[src/rtl/pipeline_ctrl_if.sv]
// pipeline_ctrl_if: hazard inputs and latch controls shared by the datapath and pipeline_ctrl.
// Ports (signals):
//   datapath -> ctrl : ihit, dhit, mem_dreq, mem_halt, ex_dREN, ex_wsel, id_rs, id_rt, id_uses_rt, ex_redirect
//   ctrl -> datapath : pc_enable, {ifid,idex,exmem,memwb}_{enable,flush}, halt_out
// Modports: master = controller side, slave = datapath side.
interface pipeline_ctrl_if #(parameter int REG_W = 5);
    logic             ihit, dhit, mem_dreq, mem_halt, ex_dREN, id_uses_rt, ex_redirect;
    logic [REG_W-1:0] ex_wsel, id_rs, id_rt;
    logic             pc_enable, ifid_enable, idex_enable, exmem_enable, memwb_enable;
    logic             ifid_flush, idex_flush, exmem_flush, memwb_flush, halt_out;

    modport master (
        input  ihit, dhit, mem_dreq, mem_halt, ex_dREN, ex_wsel, id_rs, id_rt, id_uses_rt, ex_redirect,
        output pc_enable, ifid_enable, idex_enable, exmem_enable, memwb_enable,
        output ifid_flush, idex_flush, exmem_flush, memwb_flush, halt_out
    );
    modport slave (
        output ihit, dhit, mem_dreq, mem_halt, ex_dREN, ex_wsel, id_rs, id_rt, id_uses_rt, ex_redirect,
        input  pc_enable, ifid_enable, idex_enable, exmem_enable, memwb_enable,
        input  ifid_flush, idex_flush, exmem_flush, memwb_flush, halt_out
    );
endinterface

[src/rtl/pipeline_ctrl.sv]
// pipeline_ctrl: hazard/stall sequencer driving the enable/flush of every pipeline latch and the PC.
// Ports:
//   CLK         rising-edge clock
//   RST         synchronous active-high reset
//   bus         pipeline_ctrl_if.master (hazard inputs in, latch enables/flushes and halt_out out)
//   cyc_cnt, stall_cnt, flush_cnt  saturating performance counters (only with PIPE_PERF_EN)
// Build option: define PIPE_PERF_EN to add the performance counters and the CNT_W parameter.
module pipeline_ctrl #(
    parameter int REG_W = 5
`ifdef PIPE_PERF_EN
    , parameter int CNT_W = 32
`endif
) (
    input  logic            CLK,
    input  logic            RST,
    pipeline_ctrl_if.master bus
`ifdef PIPE_PERF_EN
    , output logic [CNT_W-1:0] cyc_cnt,
    output logic [CNT_W-1:0] stall_cnt,
    output logic [CNT_W-1:0] flush_cnt
`endif
);
    typedef enum logic [1:0] {RUN, DWAIT, DRAIN, HALTED} state_t;

    state_t           state, next_state;
    logic [REG_W-1:0] wsel;
    logic             lu, stall, redir;
    // en = {pc, ifid, idex, exmem, memwb}; fl = {ifid, idex, exmem, memwb}
    logic [4:0]       en;
    logic [3:0]       fl;

    assign wsel = bus.ex_wsel;
    assign lu   = bus.ex_dREN && wsel != '0 &&
                  (wsel == bus.id_rs || (bus.id_uses_rt && wsel == bus.id_rt));

    always_ff @(posedge CLK) begin
        if (RST) state <= RUN;
        else     state <= next_state;
    end

    always_comb begin
        en         = 5'b11111;
        fl         = 4'b0000;
        next_state = state;
        stall      = 1'b0;
        redir      = 1'b0;
        if (RST) begin
            en = 5'b00000;
            fl = 4'b1111;
        end else begin
            case (state)
                RUN, DWAIT: begin
                    next_state = RUN;
                    if (bus.mem_halt) begin
                        en         = 5'b01111;
                        fl         = 4'b1110;
                        next_state = DRAIN;
                    end else if (bus.mem_dreq && !bus.dhit) begin
                        // freeze everything; bubble MEM/WB so the stuck access is not written back twice
                        en         = 5'b00000;
                        fl         = 4'b0001;
                        next_state = DWAIT;
                        stall      = 1'b1;
                    end else if (bus.ex_redirect) begin
                        fl    = 4'b1100;
                        redir = 1'b1;
                    end else if (lu) begin
                        en    = 5'b00111;
                        fl    = 4'b0100;
                        stall = 1'b1;
                    end else if (!bus.ihit) begin
                        en    = 5'b01111;
                        fl    = 4'b1000;
                        stall = 1'b1;
                    end
                end
                DRAIN: begin
                    en         = 5'b00000;
                    fl         = 4'b1110;
                    next_state = HALTED;
                end
                default: en = 5'b00000;
            endcase
        end
    end

    assign {bus.pc_enable, bus.ifid_enable, bus.idex_enable, bus.exmem_enable, bus.memwb_enable} = en;
    assign {bus.ifid_flush, bus.idex_flush, bus.exmem_flush, bus.memwb_flush} = fl;
    assign bus.halt_out = !RST && state == HALTED;

`ifdef PIPE_PERF_EN
    always_ff @(posedge CLK) begin
        if (RST) begin
            cyc_cnt   <= '0;
            stall_cnt <= '0;
            flush_cnt <= '0;
        end else begin
            if (state != HALTED && ~&cyc_cnt) cyc_cnt <= cyc_cnt + CNT_W'(1);
            if (stall && ~&stall_cnt)         stall_cnt <= stall_cnt + CNT_W'(1);
            if (redir && ~&flush_cnt)         flush_cnt <= flush_cnt + CNT_W'(1);
        end
    end
`endif
endmodule

[src/flat_wrapper.sv]
// flat-port wrapper written by rule: the top's interface ports become plain ports
module pipeline_ctrl_flat 
#(
    parameter int REG_W = 5

)
  (CLK, RST, bus_ihit, bus_dhit, bus_mem_dreq, bus_mem_halt, bus_ex_dREN, bus_ex_wsel, bus_id_rs, bus_id_rt, bus_id_uses_rt, bus_ex_redirect, bus_pc_enable, bus_ifid_enable, bus_idex_enable, bus_exmem_enable, bus_memwb_enable, bus_ifid_flush, bus_idex_flush, bus_exmem_flush, bus_memwb_flush, bus_halt_out);
  pipeline_ctrl_if #(.REG_W(REG_W)) bus_i ();
  input  logic CLK;
  input  logic RST;
  input wire logic [$bits(bus_i.ihit)-1:0] bus_ihit;
  input wire logic [$bits(bus_i.dhit)-1:0] bus_dhit;
  input wire logic [$bits(bus_i.mem_dreq)-1:0] bus_mem_dreq;
  input wire logic [$bits(bus_i.mem_halt)-1:0] bus_mem_halt;
  input wire logic [$bits(bus_i.ex_dREN)-1:0] bus_ex_dREN;
  input wire logic [$bits(bus_i.ex_wsel)-1:0] bus_ex_wsel;
  input wire logic [$bits(bus_i.id_rs)-1:0] bus_id_rs;
  input wire logic [$bits(bus_i.id_rt)-1:0] bus_id_rt;
  input wire logic [$bits(bus_i.id_uses_rt)-1:0] bus_id_uses_rt;
  input wire logic [$bits(bus_i.ex_redirect)-1:0] bus_ex_redirect;
  output wire logic [$bits(bus_i.pc_enable)-1:0] bus_pc_enable;
  output wire logic [$bits(bus_i.ifid_enable)-1:0] bus_ifid_enable;
  output wire logic [$bits(bus_i.idex_enable)-1:0] bus_idex_enable;
  output wire logic [$bits(bus_i.exmem_enable)-1:0] bus_exmem_enable;
  output wire logic [$bits(bus_i.memwb_enable)-1:0] bus_memwb_enable;
  output wire logic [$bits(bus_i.ifid_flush)-1:0] bus_ifid_flush;
  output wire logic [$bits(bus_i.idex_flush)-1:0] bus_idex_flush;
  output wire logic [$bits(bus_i.exmem_flush)-1:0] bus_exmem_flush;
  output wire logic [$bits(bus_i.memwb_flush)-1:0] bus_memwb_flush;
  output wire logic [$bits(bus_i.halt_out)-1:0] bus_halt_out;
  assign bus_i.ihit = bus_ihit;
  assign bus_i.dhit = bus_dhit;
  assign bus_i.mem_dreq = bus_mem_dreq;
  assign bus_i.mem_halt = bus_mem_halt;
  assign bus_i.ex_dREN = bus_ex_dREN;
  assign bus_i.ex_wsel = bus_ex_wsel;
  assign bus_i.id_rs = bus_id_rs;
  assign bus_i.id_rt = bus_id_rt;
  assign bus_i.id_uses_rt = bus_id_uses_rt;
  assign bus_i.ex_redirect = bus_ex_redirect;
  assign bus_pc_enable = bus_i.pc_enable;
  assign bus_ifid_enable = bus_i.ifid_enable;
  assign bus_idex_enable = bus_i.idex_enable;
  assign bus_exmem_enable = bus_i.exmem_enable;
  assign bus_memwb_enable = bus_i.memwb_enable;
  assign bus_ifid_flush = bus_i.ifid_flush;
  assign bus_idex_flush = bus_i.idex_flush;
  assign bus_exmem_flush = bus_i.exmem_flush;
  assign bus_memwb_flush = bus_i.memwb_flush;
  assign bus_halt_out = bus_i.halt_out;
  pipeline_ctrl #(.REG_W(REG_W)) u_core (.CLK(CLK), .RST(RST), .bus(bus_i));
endmodule
[config.mk]
export PLATFORM = ihp-sg13g2
export DESIGN_NAME = pipeline_ctrl_flat
export DESIGN_NICKNAME = d
export VERILOG_FILES = /design/src/rtl/pipeline_ctrl_if.sv /design/src/rtl/pipeline_ctrl.sv /design/src/flat_wrapper.sv
export SDC_FILE = /design/constraint.sdc
export NUM_CORES = 1
export LEC_CHECK = 0
export ABC_AREA = 1
export BUFFER_PORTS_ARGS = -buffer_cell sg13g2_buf_1
export CAP_MARGIN = 20
export CELL_PAD_IN_SITES_DETAIL_PLACEMENT = 0
export CELL_PAD_IN_SITES_GLOBAL_PLACEMENT = 1
export CORE_AREA = 24 24 87 90
export DETAILED_ROUTE_END_ITERATION = 16
export DIE_AREA = 0 0 111 114
export PLACE_DENSITY_LB_ADDON = 0.2
export SLEW_MARGIN = 20
export SYNTH_ARGS = -nofsm -noshare
export SYNTH_HDL_FRONTEND = slang
export SYNTH_SLANG_ARGS = --single-unit
[constraint.sdc]
create_clock -name CLK -period 0.9 [get_ports CLK]
set_input_delay 0.225 -clock CLK [delete_from_list [all_inputs] [get_ports CLK]]
set_output_delay 0.225 -clock CLK [all_outputs]
set_load 0.02 [all_outputs]
==> results of run 1 <==
==> timing repair <==
| action | 4_1_cts | 5_1_grt |
|---|---|---|
| endpoints found under the hold margin | 0 | 0 |
| gates resized for setup | 41 | 12 |
| cloned | 0 | 0 |
| setup endpoints to repair | 10 | 10 |
| setup buffers | 3 | 1 |
| pin swaps | 12 | 10 |
==> through the flow <==
step	worst slack (ps)	setup TNS (ps)
2_1_floorplan	-70.9	-203
4_1_cts	-276	-1360
3_5_place_dp	-371	-1750
6_report	-267	-1210
3_3_place_gp	-370	-1740
5_1_grt	-357	-1840
==> cell families after synthesis <==
logic type / after synthesis / synth area share (%)
flops: 2 / 14.2
other cells: 1 / 1.06
buf+inv: 17 / 14.2
xor+xnor: 7 / 14.8
compound gates: 6 / 7.92
simple gates: 40 / 47.8
==> worst min-delay path by stage <==
| stage | endpoint | slack, ps | depth (start not counted) |
|---|---|---|---|
| 2_1_floorplan | u_core.state[0] | 280 | 1 |
| 3_3_place_gp | u_core.state[0] | 510 | 4 |
| 3_5_place_dp | u_core.state[0] | 510 | 4 |
| 4_1_cts | u_core.state[0] | 390 | 3 |
| 5_1_grt | u_core.state[0] | 430 | 3 |
| 6_report | u_core.state[0] | 400 | 3 |
==> power by group <==
group	switching, mW	internal [mW]	total (mW)
Combinational	0.101	0.136	0.237
Clock	0.0337	0.0646	0.0985
Sequential	0.00310	0.128	0.131
==> cell type report <==
type,count,area [sq um]
flip-flops and latches,2,99.8
fillers,286,2380
tie cells,2,14.5
clock buffers,3,27.2
repair buffers,52,624
multi-input cells,53,570
inverters,15,87.1
==> worst max-delay path: stages <==
cell     delay, ps
buf_16          60
xor2_1         100
nor2_1          80
nand3_1        100
nand2_2         40
nand2_2         70
buf_1           90
nand2_2         30
a21oi_2         60
buf_8           90
==> cell usage in the layout (no fill, tap or decap), drive strengths merged <==
master / instances
a21oi: 4
nand2b: 1
dfrbpq: 2
xnor2: 3
buf: 55
nand2: 20
nand3: 2
inv: 15
nor2: 10
xor2: 4
nor4: 1
nor3: 3
tiehi: 2
nor2b: 3
o21ai: 2
==> metal layers <==
| metal | vias to the layer above | part of all wire (%) | GRT usage, % | routed length (um) |
|---|---|---|---|---|
| Metal4 | 0 | 0 | 0 | 0 |
| Metal1 | 322 | - | - | - |
| Metal3 | 0 | 34 | 3.67 | 848 |
| Metal2 | 206 | 66 | 7.79 | 1620 |
| Metal5 | - | 0 | 0 | 0 |
==> results.toml, run 1 <==
[outcome]
outcome = "finished with violations"
violations = "setup timing"

[place]
io_buffers = 33
dp_hpwl_um = 2130
dp.cells = 120
place_congestion = 0.523
placed_area_sq_um = 1050

[sta]
min_period_ps = 1170
tightest_slew_ps = 131
slew-limit-headroom_pct = 94.8
post-route-period-util_pct = 130
drv_slew = 0
fin_hold_ws_ps = 403
max_freq_ghz = 0.857
rsz0062_at_grt = "yes"
skew_ps = 0.905
timing.final.hold_violations = 0
drv_fanout = 0
finalSetupViolCount = 9
layout_setup_ws_ps = -267

[die]
die_y_um = 114
start_util_pct = 18.1
coreArea_sq_um = 3800
die_w_um = 111
fp.dieArea_sq_um = 12700
rows = 16
ios = 34
taps = 0

[global_route]
grt_overflow = 0
grt_max_degree = 5
grt_first_pass_wirelength_um = 3590
grt_use_total_pct = 2.72
first_global_vias = 586
antenna_found_initial = 0

[drt]
vias_per_cell = 4.16
wire_per_inst_um = 19.4
first_pass_iters = 4
postRouteWirelength_um = 2470
drc = 0
vias = 528
drt_iter0_markers = 22
ant_nets = 0

[yosys]
synth_flop_cell = "dfrbpq_1"
synth_most_common_cell = "nand2_1"
synth_area_sq_um = 688
ys_top_cells_by_area = "nand2_1, dfrbpq_1, inv_1, nor2_1, xor2_1"
synth_top_area_share_pct = 15.8
yosys_warnings = 1
avgSynthCellArea_sq_um = 9.42
yosys.area.top_type = "nand2_1"
synth.yosys.seq_area_share_pct = 14.2
ys_ff_latch = 2
post_synth_num_cell_types = 17
synthTopCellsByCount = "nand2_1, inv_1, nor2_1"
netlist_instances = 73

[setup_path]
start_kind = "input port"
endpoint = "bus_pc_enable"
crit_type = "input port to primary output"
rrSetupSlack_ps = 250
cp-startpoint = "bus_ex_wsel[0]"
r2r_cells = 5
r2r_start = "u_core.state[1]"
critical_path_peak_fanout = 4
rr_endpoint = "u_core.state[0]"
crit_required_ps = 670
arrival_ps = 940
setup.worst_path.end_class = "primary output"

[clock_network]
cts_hold_buf = 0
cts_root_buffer = "buf_2"
numCtsBuffers = 3
clk_latency_ps = 130
cts-htree-levels = 1
path_clk_slew_ps = 20
cts.sinks = 2
clockBufferDepth = 2
cts_tree = "done"

[final_layout]
utilization_pct = 37.4
final_cell_count_no_fill = 127
nets = 153
fin_area_sq_um = 1420
drive_gt1_share_pct = 40.2
largest_reg_flops = 2
regMostFlops = "u_core.state"
area_growth_pct = 107
reg.largest.list = "u_core.state (2)"
diodes = 0

[power_and_ir_drop]
p_leak_nw = 155
powerDensity_nw_per_um2 = 327
vdd_ir_drop_max_mv = 2.65
fin_total_pwr_mw = 0.466

[min_path]
hold_start = "RST"
min_path_type = "input port to register"

[job]
cap_violations = 0
Note: power is estimated with default switching activity, not from simulation.
==> inputs of run 2 (changes only) <==
--- a/config.mk
+++ b/config.mk
@@ -13,6 +13,7 @@
 export CORE_AREA = 24 24 87 90
 export DETAILED_ROUTE_END_ITERATION = 16
 export DIE_AREA = 0 0 111 114
+export MAX_ROUTING_LAYER = Metal4
 export PLACE_DENSITY_LB_ADDON = 0.2
 export SLEW_MARGIN = 20
 export SYNTH_ARGS = -nofsm -noshare
==> constraint.sdc (replaced) <==
create_clock -name CLK -period 1.2 [get_ports CLK]
set_input_delay 0.3 -clock CLK [delete_from_list [all_inputs] [get_ports CLK]]
set_output_delay 0.3 -clock CLK [all_outputs]
set_load 0.02 [all_outputs]
==> results.toml, run 2 (synthesized netlist as in run 1, its figures left out) <==
[outcome]
outcome = "finished with violations"
violations = "setup timing"

[final_layout]
regMostFlops = "u_core.state"
layout_common_cells = "buf_1, inv_1, nand2_2"
fin_area_sq_um = 1250
utilization_pct = 32.9
nets = 139
diodes = 0
largest_reg_flops = 2
final_cell_count_no_fill = 113
final_common_cell = "buf_1"
reg.largest.list = "u_core.state (2)"
drive_gt1_share_pct = 32.7
area_growth_pct = 82.1

[setup_path]
slowest_stage = "buf_2"
cp-startpoint = "bus_id_rt[4]"
cp_common_cell = "nand2_2"
path_buf_inv = 4
endpoint = "bus_pc_enable"
r2r_start = "u_core.state[1]"
crit_cells = 12
arrival_ps = 1030
rr_endpoint = "u_core.state[1]"
crit_type = "input port to primary output"
cp_slowest_stage_delay_ps = 110
crit_required_ps = 900
cp_top_family = "simple AND/OR/NAND/NOR gates"
rrSetupSlack_ps = 670
r2r_cells = 2
cp_cell_sequence = "buf_1 -> inv_1 -> nand2_1 -> nand2_1 -> nor2_2 -> nand3_1 -> nand2_2 -> nand2_2 -> buf_1 -> nand2_2 -> a21oi_1 -> buf_2"
setup.worst_path.end_class = "primary output"
start_kind = "input port"
critical_path_peak_fanout = 4

[sta]
skew_ps = 0.580
min_period_ps = 1330
tightest_slew_ps = 167
finalSetupViolCount = 4
post-route-period-util_pct = 111
slew-limit-headroom_pct = 93.3
setup_tns_ps = -415
layout_setup_ws_ps = -129
timing.final.hold_violations = 0
drv_slew = 0
rsz0062_at_grt = "yes"
max_freq_ghz = 0.752
drv_fanout = 0

[drt]
drt_iter0_markers = 17
vias = 498
vias_per_cell = 4.41
postRouteWirelength_um = 2430
first_pass_iters = 2
ant_nets = 0
wire_per_inst_um = 21.5
drc = 0

[die]
start_util_pct = 18.1
taps = 0
fp.dieArea_sq_um = 12700
rows = 16
ios = 34
coreArea_sq_um = 3800
die_w_um = 111
die_y_um = 114

[place]
dp.cells = 109
placed_area_sq_um = 956
place_congestion = 0.650
io_buffers = 33
dp_hpwl_um = 2160
dp_worst_setup_slack_ps = -201

[min_path]
hold_start = "u_core.state[1]"
hold_depth = 2
min_path_type = "register to register"

[clock_network]
path_clk_slew_ps = 20
cts_tree = "done"
cts-htree-levels = 1
cts.sinks = 2
clk_latency_ps = 130
numCtsBuffers = 3
cts_root_buffer = "buf_2"
clockBufferDepth = 2

[global_route]
grt_use_total_pct = 3.80
grt_max_degree = 6
first_global_vias = 569
grt_overflow = 0
grt_first_pass_wirelength_um = 3660
antenna_found_initial = 0

[power_and_ir_drop]
powerDensity_nw_per_um2 = 253
p_leak_nw = 166
vdd_ir_drop_max_mv = 1.92

[job]
cap_violations = 0
==> run 2: cell types whose count changed in the layout (fill, tap and decap cells not counted), sizes merged <==
cell and delta:
buf -14
==> run 2: layout make-up <==
type / instances / area, sq um
Tie cell: 2 / 14.5
Fill cell: 275 / 2550
Timing Repair Buffer: 38 / 481
Clock buffer: 3 / 27.2
Multi-Input combinational cell: 53 / 543
Sequential cell: 2 / 98.0
Inverter: 15 / 88.9
==> run 2: worst reg2reg max path, delay by kind of cell, from the launching register on <==
| kind | cells | stage delay (ps) |
|---|---|---|
| flops | 1 | 210 |
| simple gates | 2 | 200 |
==> run 2: routing by layer <==
layer | wire, um | global-route usage [%] | vias to the layer above
Metal1 | - | - | 295
Metal4 | 0 | 0 | 0
Metal2 | 1440 | 7.25 | 203
Metal3 | 982 | 4.06 | 0
Metal5 | 0 | - | -
==> run 2: timing repair <==
action	4_1_cts	5_1_grt
hold buffers	0	0
pin swaps	8	9
setup buffers	0	1
endpoints found under the setup margin	4	4
resized for setup	24	14
==> run 2: power by group <==
group          total (mW)  internal, mW  switching (mW)
sequential         0.0973        0.0948         0.00244
clock              0.0712        0.0484          0.0226
combinational       0.148        0.0797          0.0681
==> run 2: worst min path at each step <==
stage               slack [ps]               to
floorplan                  350  u_core.state[0]
finish                     390  u_core.state[0]
global route               420  u_core.state[0]
global placement           390  u_core.state[0]
CTS                        390  u_core.state[0]
detailed placement         390  u_core.state[0]
==> run 2: through the flow <==
stage | total power, mW | hold slack, ps
3_5_place_dp | 0.207 | 386
2_1_floorplan | 0.160 | 346
6_report | 0.316 | 392
5_1_grt | 0.339 | 423
3_3_place_gp | 0.207 | 389
4_1_cts | 0.302 | 393
==> inputs of run 3 (changes only) <==
--- a/config.mk
+++ b/config.mk
@@ -8,8 +8,6 @@
 export ABC_AREA = 1
 export BUFFER_PORTS_ARGS = -buffer_cell sg13g2_buf_1
 export CAP_MARGIN = 20
-export CELL_PAD_IN_SITES_DETAIL_PLACEMENT = 0
-export CELL_PAD_IN_SITES_GLOBAL_PLACEMENT = 1
 export CORE_AREA = 24 24 87 90
 export DETAILED_ROUTE_END_ITERATION = 16
 export DIE_AREA = 0 0 111 114
==> results.toml, run 3 (synthesized netlist as in run 1, its figures left out) <==
[sta]
skew_ps = 0.927
post-route-period-util_pct = 109
tightest_slew_ps = 161
drv_slew = 0
timing.final.hold_violations = 0
finalSetupViolCount = 4
drv_fanout = 0
layout_setup_ws_ps = -113
max_freq_ghz = 0.762
rsz0062_at_grt = "yes"
slew-limit-headroom_pct = 93.6
fin_hold_ws_ps = 401
min_period_ps = 1310

[outcome]
outcome = "finished with violations"
violations = "setup timing"

[drt]
drt_iter0_markers = 7
drc = 0
vias_per_cell = 4.24
vias = 471
postRouteWirelength_um = 2330
wire_per_inst_um = 21.0
first_pass_iters = 2
ant_nets = 0

[final_layout]
layout_common_cells = "buf_1, inv_1, nand2_1"
utilization_pct = 30.5
largest_reg_flops = 2
reg.largest.list = "u_core.state (2)"
multi_input_area_sq_um = 528
area_growth_pct = 68.9
drive_gt1_share_pct = 24.3
final_cell_count_no_fill = 111
fillCellCount = 286
final_common_cell = "buf_1"
nets = 137
regMostFlops = "u_core.state"
diodes = 0
ff_latch_area_sq_um = 98.0

[setup_path]
slowest_stage = "nand3_1"
cp_cell_sequence = "buf_16 -> xor2_1 -> nor2_1 -> nand3_1 -> nand2_2 -> nand2_2 -> nand2_2 -> nand2_2 -> nand2_2 -> nand2_2 -> buf_8"
crit_cells = 11
crit_type = "input port to primary output"
cp_slowest_stage_delay_ps = 110
arrival_ps = 1010
path_buf_inv = 2
cp-startpoint = "bus_ex_wsel[1]"
r2r_cells = 2
crit_required_ps = 900
endpoint = "bus_ifid_flush"
setup.worst_path.end_class = "primary output"
start_kind = "input port"
rrSetupSlack_ps = 680
cp_top_family = "simple AND/OR/NAND/NOR gates"
r2r_start = "u_core.state[1]"
critical_path_peak_fanout = 4
rr_endpoint = "u_core.state[1]"
cp_common_cell = "nand2_2"

[min_path]
min_path_type = "input port to register"
hold_depth = 2

[clock_network]
numCtsBuffers = 3
cts-htree-levels = 1
cts.sinks = 2
clockBufferDepth = 2
cts_root_buffer = "buf_2"
path_clk_slew_ps = 20
cts_hold_buf = 0
cts_tree = "done"
clk_latency_ps = 130

[place]
io_buffers = 33
place_congestion = 0.673
dp.cells = 108
dp_hpwl_um = 2040

[job]
cap_violations = 0

[global_route]
grt_first_pass_wirelength_um = 3270
grt_max_degree = 7
antenna_found_initial = 0
first_global_vias = 512
grt_overflow = 0
grt_use_total_pct = 3.48

[die]
die_w_um = 111
ios = 34
die_y_um = 114
taps = 0
rows = 16
fp.dieArea_sq_um = 12700
start_util_pct = 18.1
coreArea_sq_um = 3800

[power_and_ir_drop]
vdd_ir_drop_max_mv = 1.28
p_leak_nw = 168
powerDensity_nw_per_um2 = 261
fin_total_pwr_mw = 0.303
## run 3: stage by stage
stage / setup WS, ps / area (sq um) / TNS (ps)
floorplan: 76.6 / 702 / 0
global placement: -189 / 949 / -712
detailed placement: -213 / 949 / -746
CTS: -147 / 1130 / -483
global route: -204 / 1160 / -707
finish: -113 / 1160 / -353
## run 3: how the worst min path moves through the flow
stage | startpoint | end | slack, ps
6_report | RST | u_core.state[0] | 400
5_1_grt | RST | u_core.state[0] | 420
4_1_cts | RST | u_core.state[0] | 400
3_5_place_dp | u_core.state[1] | u_core.state[0] | 400
3_3_place_gp | u_core.state[1] | u_core.state[0] | 380
2_1_floorplan | u_core.state[1] | u_core.state[0] | 350
## run 3: repair_timing
action                     in CTS  in global routing
setup endpoints to repair       4                  4
pin swaps                      10                  7
resized for setup              21                  4
setup buffers                   0                  0
## run 3: cell type report
cell class | instances | area share [%]
Clock buffer | 3 | 2.34
Inverter | 15 | 7.19
Sequential cell | 2 | 8.44
Tie cell | 2 | 1.25
Multi-Input combinational cell | 53 | 45.5
Timing Repair Buffer | 36 | 35.3
## run 3: where the power goes
part,internal (mW),total [mW],switching [mW]
clock,0.0484,0.0722,0.0236
sequential,0.0948,0.0969,0.00211
combinational,0.0692,0.134,0.0650
## run 3: routing by layer
layer / vias up / GRT usage [%] / wire length, um
Metal1: 292 / - / -
Metal2: 179 / 6.09 / 1290
Metal3: 0 / 4.12 / 1040
Metal4: 0 / 0 / 0
Metal5: - / - / 0
## run 3: worst reg2reg max path, stage by stage, from the launching register on
cell      delay (ps)
dfrbpq_1         200
nor2_1           130
nor2_1            70
